==> src/rtl/hazard_pkg.sv <==
// rtl/hazard_pkg.sv - shared types and helpers for the pipeline hazard controller
package hazard_pkg;

    typedef enum logic [1:0] {
        FWD_NONE = 2'b00,
        FWD_WB   = 2'b01,
        FWD_MEM  = 2'b10
    } fwd_sel_e;

    typedef enum logic {
        IDLE = 1'b0,
        BUSY = 1'b1
    } mdu_state_e;

    localparam logic [4:0] REG_ZERO = 5'd0;

    // MEM is the younger producer, so it wins over WB
    function automatic fwd_sel_e fwd_select(
        input logic [4:0] src,
        input logic       en_mem,
        input logic [4:0] wr_mem,
        input logic       en_wb,
        input logic [4:0] wr_wb
    );
        if (en_mem && (wr_mem != REG_ZERO) && (wr_mem == src)) begin
            return FWD_MEM;
        end
        if (en_wb && (wr_wb != REG_ZERO) && (wr_wb == src)) begin
            return FWD_WB;
        end
        return FWD_NONE;
    endfunction

endpackage

==> src/rtl/hazard_mdu_seq.sv <==
// rtl/hazard_mdu_seq.sv - holds a multi-cycle MDU op in EX for MDU_LAT cycles
module hazard_mdu_seq
    import hazard_pkg::*;
#(
    parameter int MDU_LAT = 4
) (
    input  logic clk_i,
    input  logic reset_ni,
    input  logic start,
    output logic hold,
    output logic busy
);

    localparam int CW = (MDU_LAT > 2) ? $clog2(MDU_LAT - 1) : 1;
    localparam logic [CW-1:0] CNT_INIT = (MDU_LAT > 2) ? CW'(MDU_LAT - 2) : '0;

    mdu_state_e    state, state_nxt;
    logic [CW-1:0] cnt, cnt_nxt;

    always_ff @(posedge clk_i or negedge reset_ni) begin
        if (!reset_ni) begin
            state <= IDLE;
            cnt   <= '0;
        end else begin
            state <= state_nxt;
            cnt   <= cnt_nxt;
        end
    end

    // The first EX cycle is spent in IDLE, so BUSY only covers the remaining ones
    always_comb begin
        state_nxt = state;
        cnt_nxt   = cnt;
        hold      = 1'b0;
        case (state)
            IDLE: begin
                if (start && (MDU_LAT > 1)) begin
                    hold      = 1'b1;
                    cnt_nxt   = CNT_INIT;
                    state_nxt = BUSY;
                end
            end
            BUSY: begin
                if (cnt != '0) begin
                    hold    = 1'b1;
                    cnt_nxt = cnt - CW'(1);
                end else begin
                    state_nxt = IDLE;
                end
            end
            default: state_nxt = IDLE;
        endcase
    end

    assign busy = (state == BUSY);

endmodule

==> src/rtl/pipe_hazard_ctrl.sv <==
// rtl/pipe_hazard_ctrl.sv - 5-stage pipeline stall/flush/forwarding control; HAZARD_PERF_EN adds perf counters
module pipe_hazard_ctrl
    import hazard_pkg::*;
#(
    parameter int MDU_LAT = 4
`ifdef HAZARD_PERF_EN
    ,
    parameter int CNT_W   = 32
`endif
) (
    input  logic             clk_i,
    input  logic             reset_ni,
    input  logic [4:0]       rs_id5,
    input  logic [4:0]       rt_id5,
    input  logic [4:0]       rs_ex5,
    input  logic [4:0]       rt_ex5,
    input  logic [4:0]       write_reg_ex5,
    input  logic             enable_wreg_ex,
    input  logic             mem_to_reg_ex,
    input  logic [4:0]       write_reg_mem5,
    input  logic             enable_wreg_mem,
    input  logic [4:0]       write_reg_wb5,
    input  logic             enable_wreg_wb,
    input  logic             pc_src_ex,
    input  logic             mdu_start_ex,
    output logic             stall_if_o,
    output logic             stall_id_o,
    output logic             stall_ex_o,
    output logic             flush_id_o,
    output logic             flush_ex_o,
    output logic             flush_mem_o,
    output logic [1:0]       fwd_a_ex2,
    output logic [1:0]       fwd_b_ex2,
`ifdef HAZARD_PERF_EN
    output logic [CNT_W-1:0] stall_cycles_o,
    output logic [CNT_W-1:0] flush_count_o,
`endif
    output logic             mdu_busy_o
);

    logic     mdu_hold, mdu_busy;
    logic     load_use, lu_stall;
    logic     stall_front, flush_ex;
    fwd_sel_e fwd_a, fwd_b;

    hazard_mdu_seq #(
        .MDU_LAT (MDU_LAT)
    ) u_mdu_seq (
        .clk_i    (clk_i),
        .reset_ni (reset_ni),
        .start    (mdu_start_ex),
        .hold     (mdu_hold),
        .busy     (mdu_busy)
    );

    assign fwd_a = fwd_select(rs_ex5, enable_wreg_mem, write_reg_mem5, enable_wreg_wb, write_reg_wb5);
    assign fwd_b = fwd_select(rt_ex5, enable_wreg_mem, write_reg_mem5, enable_wreg_wb, write_reg_wb5);

    assign load_use = mem_to_reg_ex && enable_wreg_ex && (write_reg_ex5 != REG_ZERO) &&
                      ((write_reg_ex5 == rs_id5) || (write_reg_ex5 == rt_id5));

    // A taken branch squashes the dependent ID instr; an MDU hold freezes ID/EX anyway
    assign lu_stall    = load_use && !pc_src_ex && !mdu_hold;
    assign stall_front = mdu_hold || lu_stall;
    assign flush_ex    = pc_src_ex || lu_stall;

    // Outputs are forced low combinationally so they drop the instant reset asserts
    assign stall_if_o  = reset_ni && stall_front;
    assign stall_id_o  = reset_ni && stall_front;
    assign stall_ex_o  = reset_ni && mdu_hold;
    assign flush_id_o  = reset_ni && pc_src_ex;
    assign flush_ex_o  = reset_ni && flush_ex;
    assign flush_mem_o = reset_ni && mdu_hold;
    assign fwd_a_ex2   = reset_ni ? fwd_a : FWD_NONE;
    assign fwd_b_ex2   = reset_ni ? fwd_b : FWD_NONE;
    assign mdu_busy_o  = reset_ni && mdu_busy;

`ifdef HAZARD_PERF_EN
    logic [CNT_W-1:0] stall_cnt, flush_cnt;

    always_ff @(posedge clk_i or negedge reset_ni) begin
        if (!reset_ni) begin
            stall_cnt <= '0;
            flush_cnt <= '0;
        end else begin
            if (stall_front && (stall_cnt != '1)) begin
                stall_cnt <= stall_cnt + CNT_W'(1);
            end
            if (pc_src_ex && (flush_cnt != '1)) begin
                flush_cnt <= flush_cnt + CNT_W'(1);
            end
        end
    end

    assign stall_cycles_o = stall_cnt;
    assign flush_count_o  = flush_cnt;
`endif

endmodule
==> config.mk <==
export PLATFORM = asap7
export DESIGN_NAME = pipe_hazard_ctrl
export DESIGN_NICKNAME = d
export VERILOG_FILES = /design/src/rtl/hazard_pkg.sv /design/src/rtl/hazard_mdu_seq.sv /design/src/rtl/pipe_hazard_ctrl.sv
export SDC_FILE = /design/constraint.sdc
export NUM_CORES = 1
export LEC_CHECK = 0
export ABC_AREA = 1
export BUFFER_PORTS_ARGS = -buffer_cell BUFx4_ASAP7_75t_R
export CAP_MARGIN = 10
export CORE_ASPECT_RATIO = 0.7
export CORE_UTILIZATION = 30
export CORNER = BC
export CTS_CLUSTER_SIZE = 30
export DETAILED_ROUTE_END_ITERATION = 8
export GPL_ROUTABILITY_DRIVEN = 0
export HOLD_SLACK_MARGIN = 5.0
export SLEW_MARGIN = 40
export SYNTH_ARGS = -nofsm -noshare
export SYNTH_HDL_FRONTEND = slang
export SYNTH_SLANG_ARGS = --single-unit
==> constraint.sdc <==
# times in ps, capacitances in fF
create_clock -name clk_i -period 175 [get_ports clk_i]
set_input_delay 17.5 -clock clk_i [delete_from_list [all_inputs] [get_ports clk_i]]
set_output_delay 17.5 -clock clk_i [all_outputs]
set_load 1 [all_outputs]
Word-level counts from Yosys, hierarchy flattened
Index checks and enable logic that the tools add are counted.
{"block": "op_classes", "add_sub_neg": 1, "n_eq_ne": 8, "muxes": 22, "n_bitwise": 1, "reduce_logical": 26}
{"operator": "$eq 5x5->1", "count": 6}
{"operator": "$mux 2", "count": 12}
{"operator": "$logic_and 1x1->1", "count": 16}
{"operator": "$reduce_bool 5->1", "count": 3}
{"operator": "$mux 1", "count": 8}
{"operator": "$ne 2x2->1 const B", "count": 2}
{"operator": "$pmux 2 s2", "count": 1}
{"operator": "$logic_or 1x1->1", "count": 3}
{"operator": "$logic_not 1->1", "count": 2}
{"operator": "$pmux 1 s2", "count": 1}
{"operator": "$reduce_and 2->1", "count": 1}
{"operator": "$reduce_bool 2->1", "count": 1}
{"operator": "$sub 2x1->2 const B", "count": 1}
{"operator": "$not 1->1", "count": 1}
{"block": "word_totals", "reg_bits": 3, "out_inout_bits": 11}

Depth between registers and ports, before layout
Gate-level depths: netlist (run 1).
{"block": "depth", "word_depth": 8, "ltp_mapped": 7}

By module
Synthesis (run 1) repeated with hierarchy kept, for this count alone.
{"block": "hier_totals", "cells_unflattened": 98, "area_unflattened_um2": 12.655}
{"mod": "pipe_hazard_ctrl", "n_inst": 1, "cells_per_inst": 81, "area_per_inst_um2": 9.900}
{"mod": "hazard_mdu_seq", "n_inst": 1, "cells_per_inst": 17, "area_per_inst_um2": 2.756}

Worst setup path after synthesis (run 1)
OpenSTA, ideal clock, no wires.
{"block": "synth_timing", "path_kind": "reg2out", "from": "register u_mdu_seq.state (netlist: u_mdu_seq.busy)", "to": "output stall_if_o", "t_arrival_ps": 140.6, "path_slack_ps": 16.9, "stages_incl_launch_ff": 8, "path_cell_list": "DFFASRHQNx1 > AOI21x1 > AOI21x1 > NAND2x1 > NOR2x1 > OAI21x1 > NAND2x1 > BUFx2"}
{"block": "synth_via", "elab_chain_len": 6}
{"element": "start, declared", "line": "hazard_mdu_seq.sv:17", "source": "mdu_state_e state, state_nxt;"}
{"element": "start signal, assigned", "line": "hazard_mdu_seq.sv:25", "source": "state <= state_nxt;"}
{"element": "$not 1->1"}
{"element": "$pmux 1 s2 (*)", "line": "hazard_mdu_seq.sv:35", "source": "case (state)"}
{"element": "$logic_not 1->1", "line": "pipe_hazard_ctrl.sv:63", "source": "assign lu_stall = load_use && !pc_src_ex && !mdu_hold;"}
{"element": "$logic_and 1x1->1", "line": "pipe_hazard_ctrl.sv:63"}
{"element": "$logic_or 1x1->1 (*)", "line": "pipe_hazard_ctrl.sv:64", "source": "assign stall_front = mdu_hold || lu_stall;"}
{"element": "$logic_and 1x1->1 (*)"}
{"element": "end, declared", "line": "pipe_hazard_ctrl.sv:26", "source": "output logic stall_if_o,"}
Every way passes the cells marked *; elsewhere a longest branch is shown, timed or not.

Worst setup path after layout (run 1)
{"block": "layout_timing", "from": "register u_mdu_seq.state (netlist: u_mdu_seq.busy)", "to": "output stall_if_o"}
{"block": "layout_via", "elab_chain_len": 6}
{"element": "$not 1->1"}
{"element": "$pmux 1 s2 (*)", "line": "hazard_mdu_seq.sv:35"}
{"element": "$logic_not 1->1", "line": "pipe_hazard_ctrl.sv:63"}
{"element": "$logic_and 1x1->1", "line": "pipe_hazard_ctrl.sv:63"}
{"element": "$logic_or 1x1->1 (*)", "line": "pipe_hazard_ctrl.sv:64"}
{"element": "$logic_and 1x1->1 (*)", "line": "pipe_hazard_ctrl.sv:68", "source": "assign stall_if_o = reset_ni && stall_front;"}
Marked as above.

==> flow_summary.yaml, run 1 <==
synth:
  ys_top_cells_by_area: "XNOR2x2, DFFASRHQNx1, NOR2x1"
  yosys.area.top_type: "XNOR2x2"
  ys_async_sr_fraction_pct: 100.0
  synth_simple_gate_area_share_pct: 35.88
  synth_comb_area_leader: "XOR/XNOR gates"
  ys_seq_area_share_pct: 9.787
  synth_common_cells: "XNOR2x2, NOR2x1, INVx1"
  ys_ff_latch: 3
  synth-compound-area-share_pct: 6.901
  synth-adder-area-share_pct: 0
  yosys_warnings: 1
  synthCells: 94
  netlist_area_sq_um: 11.62
  syn-mean-instance-area_sq_um: 0.1236
  yosysMostFrequentCell: "XNOR2x2"
  synth_xor_area_share_pct: 41.53
  synth-main-ff-cell: "DFFASRHQNx1"
  yosysUniqueCellTypes: 19
  yosys.area.top_type_share_pct: 35.88
critical_path:
  critPathLaunchType: "flip-flop"
  timing.rr.start: "u_mdu_seq.busy"
  cp.required_ps: 158
  cp_slowest_cell: "DFFASRHQNx1"
  critPathLaunch: "u_mdu_seq.busy"
  max_stage_delay_ps: 43
  cp.arrival_ps: 161
  crit_fanout: 3
  cp-end-kind: "output port"
  critical_path_class: "reg -> out"
  crit_chain: "BUFx3, AOI21x1, BUFx3, NOR2x1, INVx2, NAND2x1, BUFx4f"
  cp_common_cell: "BUFx3"
clocking:
  cts_made_buffers: 3
  ctsLongestPathBuffers: 2
  cts_root_buf: "BUFx2"
  tritoncts: "done"
  clk_pin_slew_ps: 7
  cts_sinks: 3
  htree_levels: 1
  insertion_delay_ps: 25
power_and_ir_drop:
  p_per_area_mw_per_mm2: 18780
  leakagePower_nw: 12.79
  power_w: 0.0003559
  vdd_drop_max_mv: 3.695
global_routing:
  grt_overflow: 0
  grt_pass1_wl_um: 459
  grt_busiest_layer: "M2"
  m3_usage_pct: 9.205
  grtUsageTotal_pct: 5.280
  use_m4_pct: 2.848
  grt_util_m2_pct: 10.66
  grt_pass1_vias: 1123
  grt_max_degree: 8
die:
  core_area_sq_um: 35.95
  start_util_pct: 32.32
  dieArea_sq_um: 68.02
  pin_count: 54
  std_cell_rows: 18
  die_x_um: 9.438
  die_height_um: 7.207
timing:
  finalCriticalPeriod_ps: 178.4
  max-slew-margin-rel_pct: 92.15
  rsz0062_at_grt: "yes"
  finClkSkew_ps: 0.8403
  finalHoldViolCount: 0
  min_period_over_period_pct: 101.9
  maxSlewViolCount: 0
  max_freq_mhz: 5606
  holdWs_ps: 7.132
  tightestPinTransition_ps: 25.13
  fin_ws_ps: -3.392
  setup_viol: 3
placed_design:
  port_buffers: 53
  dpl_cell_area_sq_um: 18.11
  dp_hpwl_um: 260.3
route:
  drtIter0Drc: 5
  drtAntennaViolNets: 0
  drcViolationCount: 0
  wl_m2_um: 105
  post_drt_wl_per_cell_um: 1.443
  vias: 1001
  drt_pass1_iterations: 2
  wl_um: 280
  routed-wl-m4_um: 25
  avgViaCountPerCell: 5.160
  m3WireLength_um: 110
worst_hold_path:
  worstHoldPathType: "in -> async"
run:
  max-cap-violations: 0
finish:
  antenna_cells: 0
  nets: 202
  final_design_area_no_fill_sq_um: 18.95
  area_delta_synth_final_pct: 63.12
  drive_gt1_share_pct: 61.39
run_status:
  violations: "negative setup slack"
  status: "finished, violations left"
## layout make-up
class                   count  area, sq um
clock buffers               4       0.2916
fillers                   202        17.00
inverters                  11       0.4957
multi-input cells          77        9.798
flip-flops and latches      3        1.137
well taps                  36        1.050
tie cells                   3       0.1312
repair buffers             60        6.051
## flip-flops by register name, summed over array words and instances (netlist names)
| register | flops |
|---|---|
| u_mdu_seq.busy | 1 |
| u_mdu_seq.cnt | 2 |
## critical path: cells and delay by family (launching register included)
| family | cells | cell delay (ps) |
|---|---|---|
| flip-flops | 1 | 43 |
| AND/OR/NAND/NOR | 2 | 21 |
| AO/OA/AOI/OAI | 1 | 13 |
| buffers and inverters | 4 | 57 |
## stage by stage
| step | utilization (%) | worst slack (ps) | setup TNS (ps) | std cells |
|---|---|---|---|---|
| 2_1_floorplan | - | 16.90 | 0 | 96 |
| 3_5_place_dp | 50.37 | 11.47 | 0 | 184 |
| 3_3_place_gp | 50.37 | 14.56 | 0 | 184 |
| 5_1_grt | 52.72 | -9.841 | -25.24 | 194 |
| 4_1_cts | 52.47 | -5.462 | -11.29 | 193 |
| 6_report | 52.72 | -3.392 | -6.883 | 194 |
## layer usage
| layer | vias to the layer above | part of all wire, % |
|---|---|---|
| M6 | 0 | 0 |
| M1 | 417 | - |
| M7 | - | 0 |
| M5 | 0 | 14 |
| M2 | 473 | 38 |
| M3 | 68 | 39 |
| M4 | 43 | 8.9 |
## final timing paths
kind,to,slack [ps],cells after the start
worst max-delay path,stall_if_o,-3,7
worst min-delay path,u_mdu_seq.busy,7,2
worst max register to register,u_mdu_seq.cnt[0],38,6
worst min register to register,u_mdu_seq.cnt[1],54,2
max in group asynchronous,u_mdu_seq.cnt[1],156,2
min in group clk_i,u_mdu_seq.cnt[1],13,2
## placed cells by master, fill, tap and decap left out, drive strengths merged
cell type,Yosys,routed
NAND2,8,8
NAND3,4,4
NOR2,12,12
TIEHI,1,3
AO21,1,1
XOR2,3,3
AND2,3,3
OAI21,1,1
DFFASRHQN,3,3
INV,11,11
AOI21,4,4
AND4,1,1
AND3,7,7
NOR3,5,5
XNOR2,27,27
AO22,1,1
BUF,2,64
## where the power goes
group | internal [W] | switching, W | total [W]
logic | 0.000159 | 0.0000971 | 0.000256
clock network | 0.0000298 | 0.0000142 | 0.0000440
registers | 0.0000459 | 0.0000101 | 0.0000560
total | 0.000234 | 0.000121 | 0.000356
## what timing repair did
action | 4_1_cts | 5_1_grt
endpoints found under the setup margin | 3 | 3
hold endpoints to repair | 3 | 0
setup buffers | 4 | 1
hold buffers | 1 | 0
pin swaps | 4 | 2
resized for setup | 3 | 0
## logic make-up after synthesis
family | after synthesis
DFF | 3
xor gates and xnor gates | 30
buffers and inverters | 13
other | 1
and+or+nand+nor | 40
AOI/OAI and AO/OA | 7
No activity file was read; power rests on OpenSTA's default activity.
==> run 2: changes to the inputs <==
Settings changed: SYNTH_HIERARCHICAL set to 1, SYNTH_MINIMUM_KEEP_SIZE set to 0.
==> flow_summary.yaml, run 2 <==
critical_path:
  crit_chain: "BUFx3, OAI21x1, NOR2x1, NAND2x1, NOR2x1, OAI21x1, NAND2x1, BUFx4f"
  r2r_end: "u_mdu_seq/cnt[0]"
  worstRegToRegCells: 5
  critPathBufInv: 2
  cp.required_ps: 158
  cp_slowest_cell: "DFFASRHQNx1"
  timing.critical_path.max_delay_family: "flip-flops"
  cp.arrival_ps: 168
  timing.rr.start: "u_mdu_seq/busy"
  max_stage_delay_ps: 47
  critPathLaunchType: "flip-flop"
  reg2reg_slack_ps: 52
  cp-end-kind: "output port"
  crit_fanout: 2
  critical_path_class: "reg -> out"
clocking:
  cts_made_buffers: 3
  ctsLongestPathBuffers: 2
  tritoncts: "done"
  cts_sinks: 3
  clk_pin_slew_ps: 7
  htree_levels: 1
  cts_root_buf: "BUFx2"
  insertion_delay_ps: 25
route:
  avgViaCountPerCell: 4.985
  drtIter0Drc: 6
  post_drt_wl_per_cell_um: 1.337
  drtAntennaViolNets: 0
  drt_pass1_iterations: 2
  wl_um: 266
  drcViolationCount: 0
  vias: 992
power_and_ir_drop:
  p_per_area_mw_per_mm2: 18900
  power_frac_comb_pct: 74.6
  p_sw_share_pct: 37.94
  p_clk_share_pct: 11.3
  seq_power_share_pct: 14.1
  intPower_w: 0.0002342
  leakagePower_nw: 13.80
  vdd_drop_max_mv: 4.486
  p_sw_w: 0.0001431
timing:
  tightestPinTransition_ps: 28.00
  finalCriticalPeriod_ps: 185.3
  maxSlewViolCount: 0
  rsz0062_at_grt: "yes"
  max_freq_mhz: 5396
  max-slew-margin-rel_pct: 91.25
  min_period_over_period_pct: 105.9
  fin_ws_ps: -10.32
  setup_viol: 3
  holdWs_ps: 5.865
  finalHoldViolCount: 0
  finClkSkew_ps: 0.7803
die:
  pin_count: 54
  dieArea_sq_um: 72.56
  core_area_sq_um: 39.61
  std_cell_rows: 19
  die_x_um: 9.762
  start_util_pct: 31.95
  die_height_um: 7.433
synth:
  yosysUniqueCellTypes: 23
  syn-mean-instance-area_sq_um: 0.1291
  yosys.area.top_type: "XNOR2x2"
  ys_top_cells_by_area: "XNOR2x2, XNOR2x1, DFFASRHQNx1"
  synth_common_cells: "XNOR2x2, INVx1, NOR2x1"
  ys_ff_latch: 3
  netlist_area_sq_um: 12.66
  yosysMostFrequentCell: "XNOR2x2"
  synth-main-ff-cell: "DFFASRHQNx1"
  yosys_warnings: 33
  synthCells: 98
  ys_seq_area_share_pct: 8.986
  ys_async_sr_fraction_pct: 100.0
  yosys.area.top_type_share_pct: 22.81
finish:
  largest_register: "u_mdu_seq/cnt"
  layout_common_cells: "BUFx4, XNOR2x2, INVx1"
  antenna_cells: 0
  fill_cells: 222
  mostFrequentLayoutCell: "BUFx4"
  nets: 205
  largest_reg_flops: 2
  area_delta_synth_final_pct: 57.72
  drive_gt1_share_pct: 60.25
global_routing:
  grtUsageTotal_pct: 4.897
  grt_pass1_vias: 1087
  grt_overflow: 0
  grt_pass1_wl_um: 471
  grt_max_degree: 12
placed_design:
  dp_hpwl_um: 256.1
  pre_cts_ws_ps: 6.319
  port_buffers: 53
run_status:
  status: "finished, violations left"
  violations: "negative setup slack"
run:
  max-cap-violations: 0
worst_hold_path:
  worstHoldPathType: "in -> async"
-- run 2: worst max path at each step --
stage | startpoint | to | slack [ps] | depth (start not counted)
finish | u_mdu_seq/busy | stall_id_o | -10 | 8
CTS | u_mdu_seq/busy | stall_id_o | -13 | 8
global route | u_mdu_seq/busy | stall_id_o | -17 | 8
floorplan | u_mdu_seq/cnt[0] | stall_if_o | 8 | 8
global placement | u_mdu_seq/busy | stall_id_o | 9 | 8
detailed placement | u_mdu_seq/busy | stall_id_o | 6 | 8
-- run 2: cell families (layout without fill, tap and decap cells) --
family / count (synthesis) / in the layout / synth area share, %
and+or+nand+nor: 44 / 44 / 39.75
xor gates and xnor gates: 30 / 30 / 39.06
buffers and inverters: 15 / 76 / 7.258
AOI/OAI and AO/OA: 5 / 5 / 4.608
DFF: 3 / 3 / 8.986
other: 1 / 3 / 0.3456
-- run 2: stage by stage --
stage	setup TNS, ps	total power, W	cells	instance area, sq um	util [%]
2_1_floorplan	0	0.0002285	100	12.74	-
3_3_place_gp	0	0.0003201	192	19.32	48.77
3_5_place_dp	0	0.0003218	192	19.32	48.77
4_1_cts	-33.31	0.0003763	198	19.87	50.17
5_1_grt	-46.62	0.0003935	199	19.96	50.39
6_report	-26.79	0.0003773	199	19.96	50.39
-- run 2: area by class of cell --
type / instances / area (sq um) / share of cell area, %
Multi-Input combinational cell: 79 / 10.61 / 53.18
Timing Repair Buffer: 60 / 6.051 / 30.31
Sequential cell: 3 / 1.137 / 5.698
Tap cell: 38 / 1.108 / 5.552
Inverter: 12 / 0.6269 / 3.141
Clock buffer: 4 / 0.2916 / 1.461
Tie cell: 3 / 0.1312 / 0.6574
-- run 2: metal layers --
| layer | wire length [um] | GRT usage (%) | up-vias |
|---|---|---|---|
| M6 | 0 | 0 | 0 |
| M1 | - | - | 411 |
| M2 | 103 | 9.936 | 488 |
| M4 | 28 | 2.247 | 27 |
| M7 | 0 | 0 | - |
| M3 | 116 | 9.235 | 66 |
| M5 | 17 | 2.681 | 0 |
-- run 2: worst register-to-register path, delay by kind of cell, from the launching register on --
family | cells | stage delay, ps
flops | 1 | 47
buf+inv | 3 | 45
simple gates | 2 | 16
-- run 2: timing repair --
action / CTS / global route
hold buffers: 1 / 0
gates resized for setup: 4 / 0
pin swaps: 6 / 2
setup buffers: 1 / 1
endpoints found under the hold margin: 3 / 0
setup endpoints to repair: 5 / 3
-- run 2: power by group through the flow --
| stage | clock [W] | sequential (W) | combinational [W] |
|---|---|---|---|
| 3_3_place_gp | 0 | 0.0000554 | 0.000265 |
| 6_report | 0.0000428 | 0.0000532 | 0.000281 |
| 5_1_grt | 0.0000456 | 0.0000538 | 0.000294 |
| 4_1_cts | 0.0000440 | 0.0000534 | 0.000279 |
| 2_1_floorplan | 0 | 0.0000557 | 0.000173 |
| 3_5_place_dp | 0 | 0.0000560 | 0.000266 |
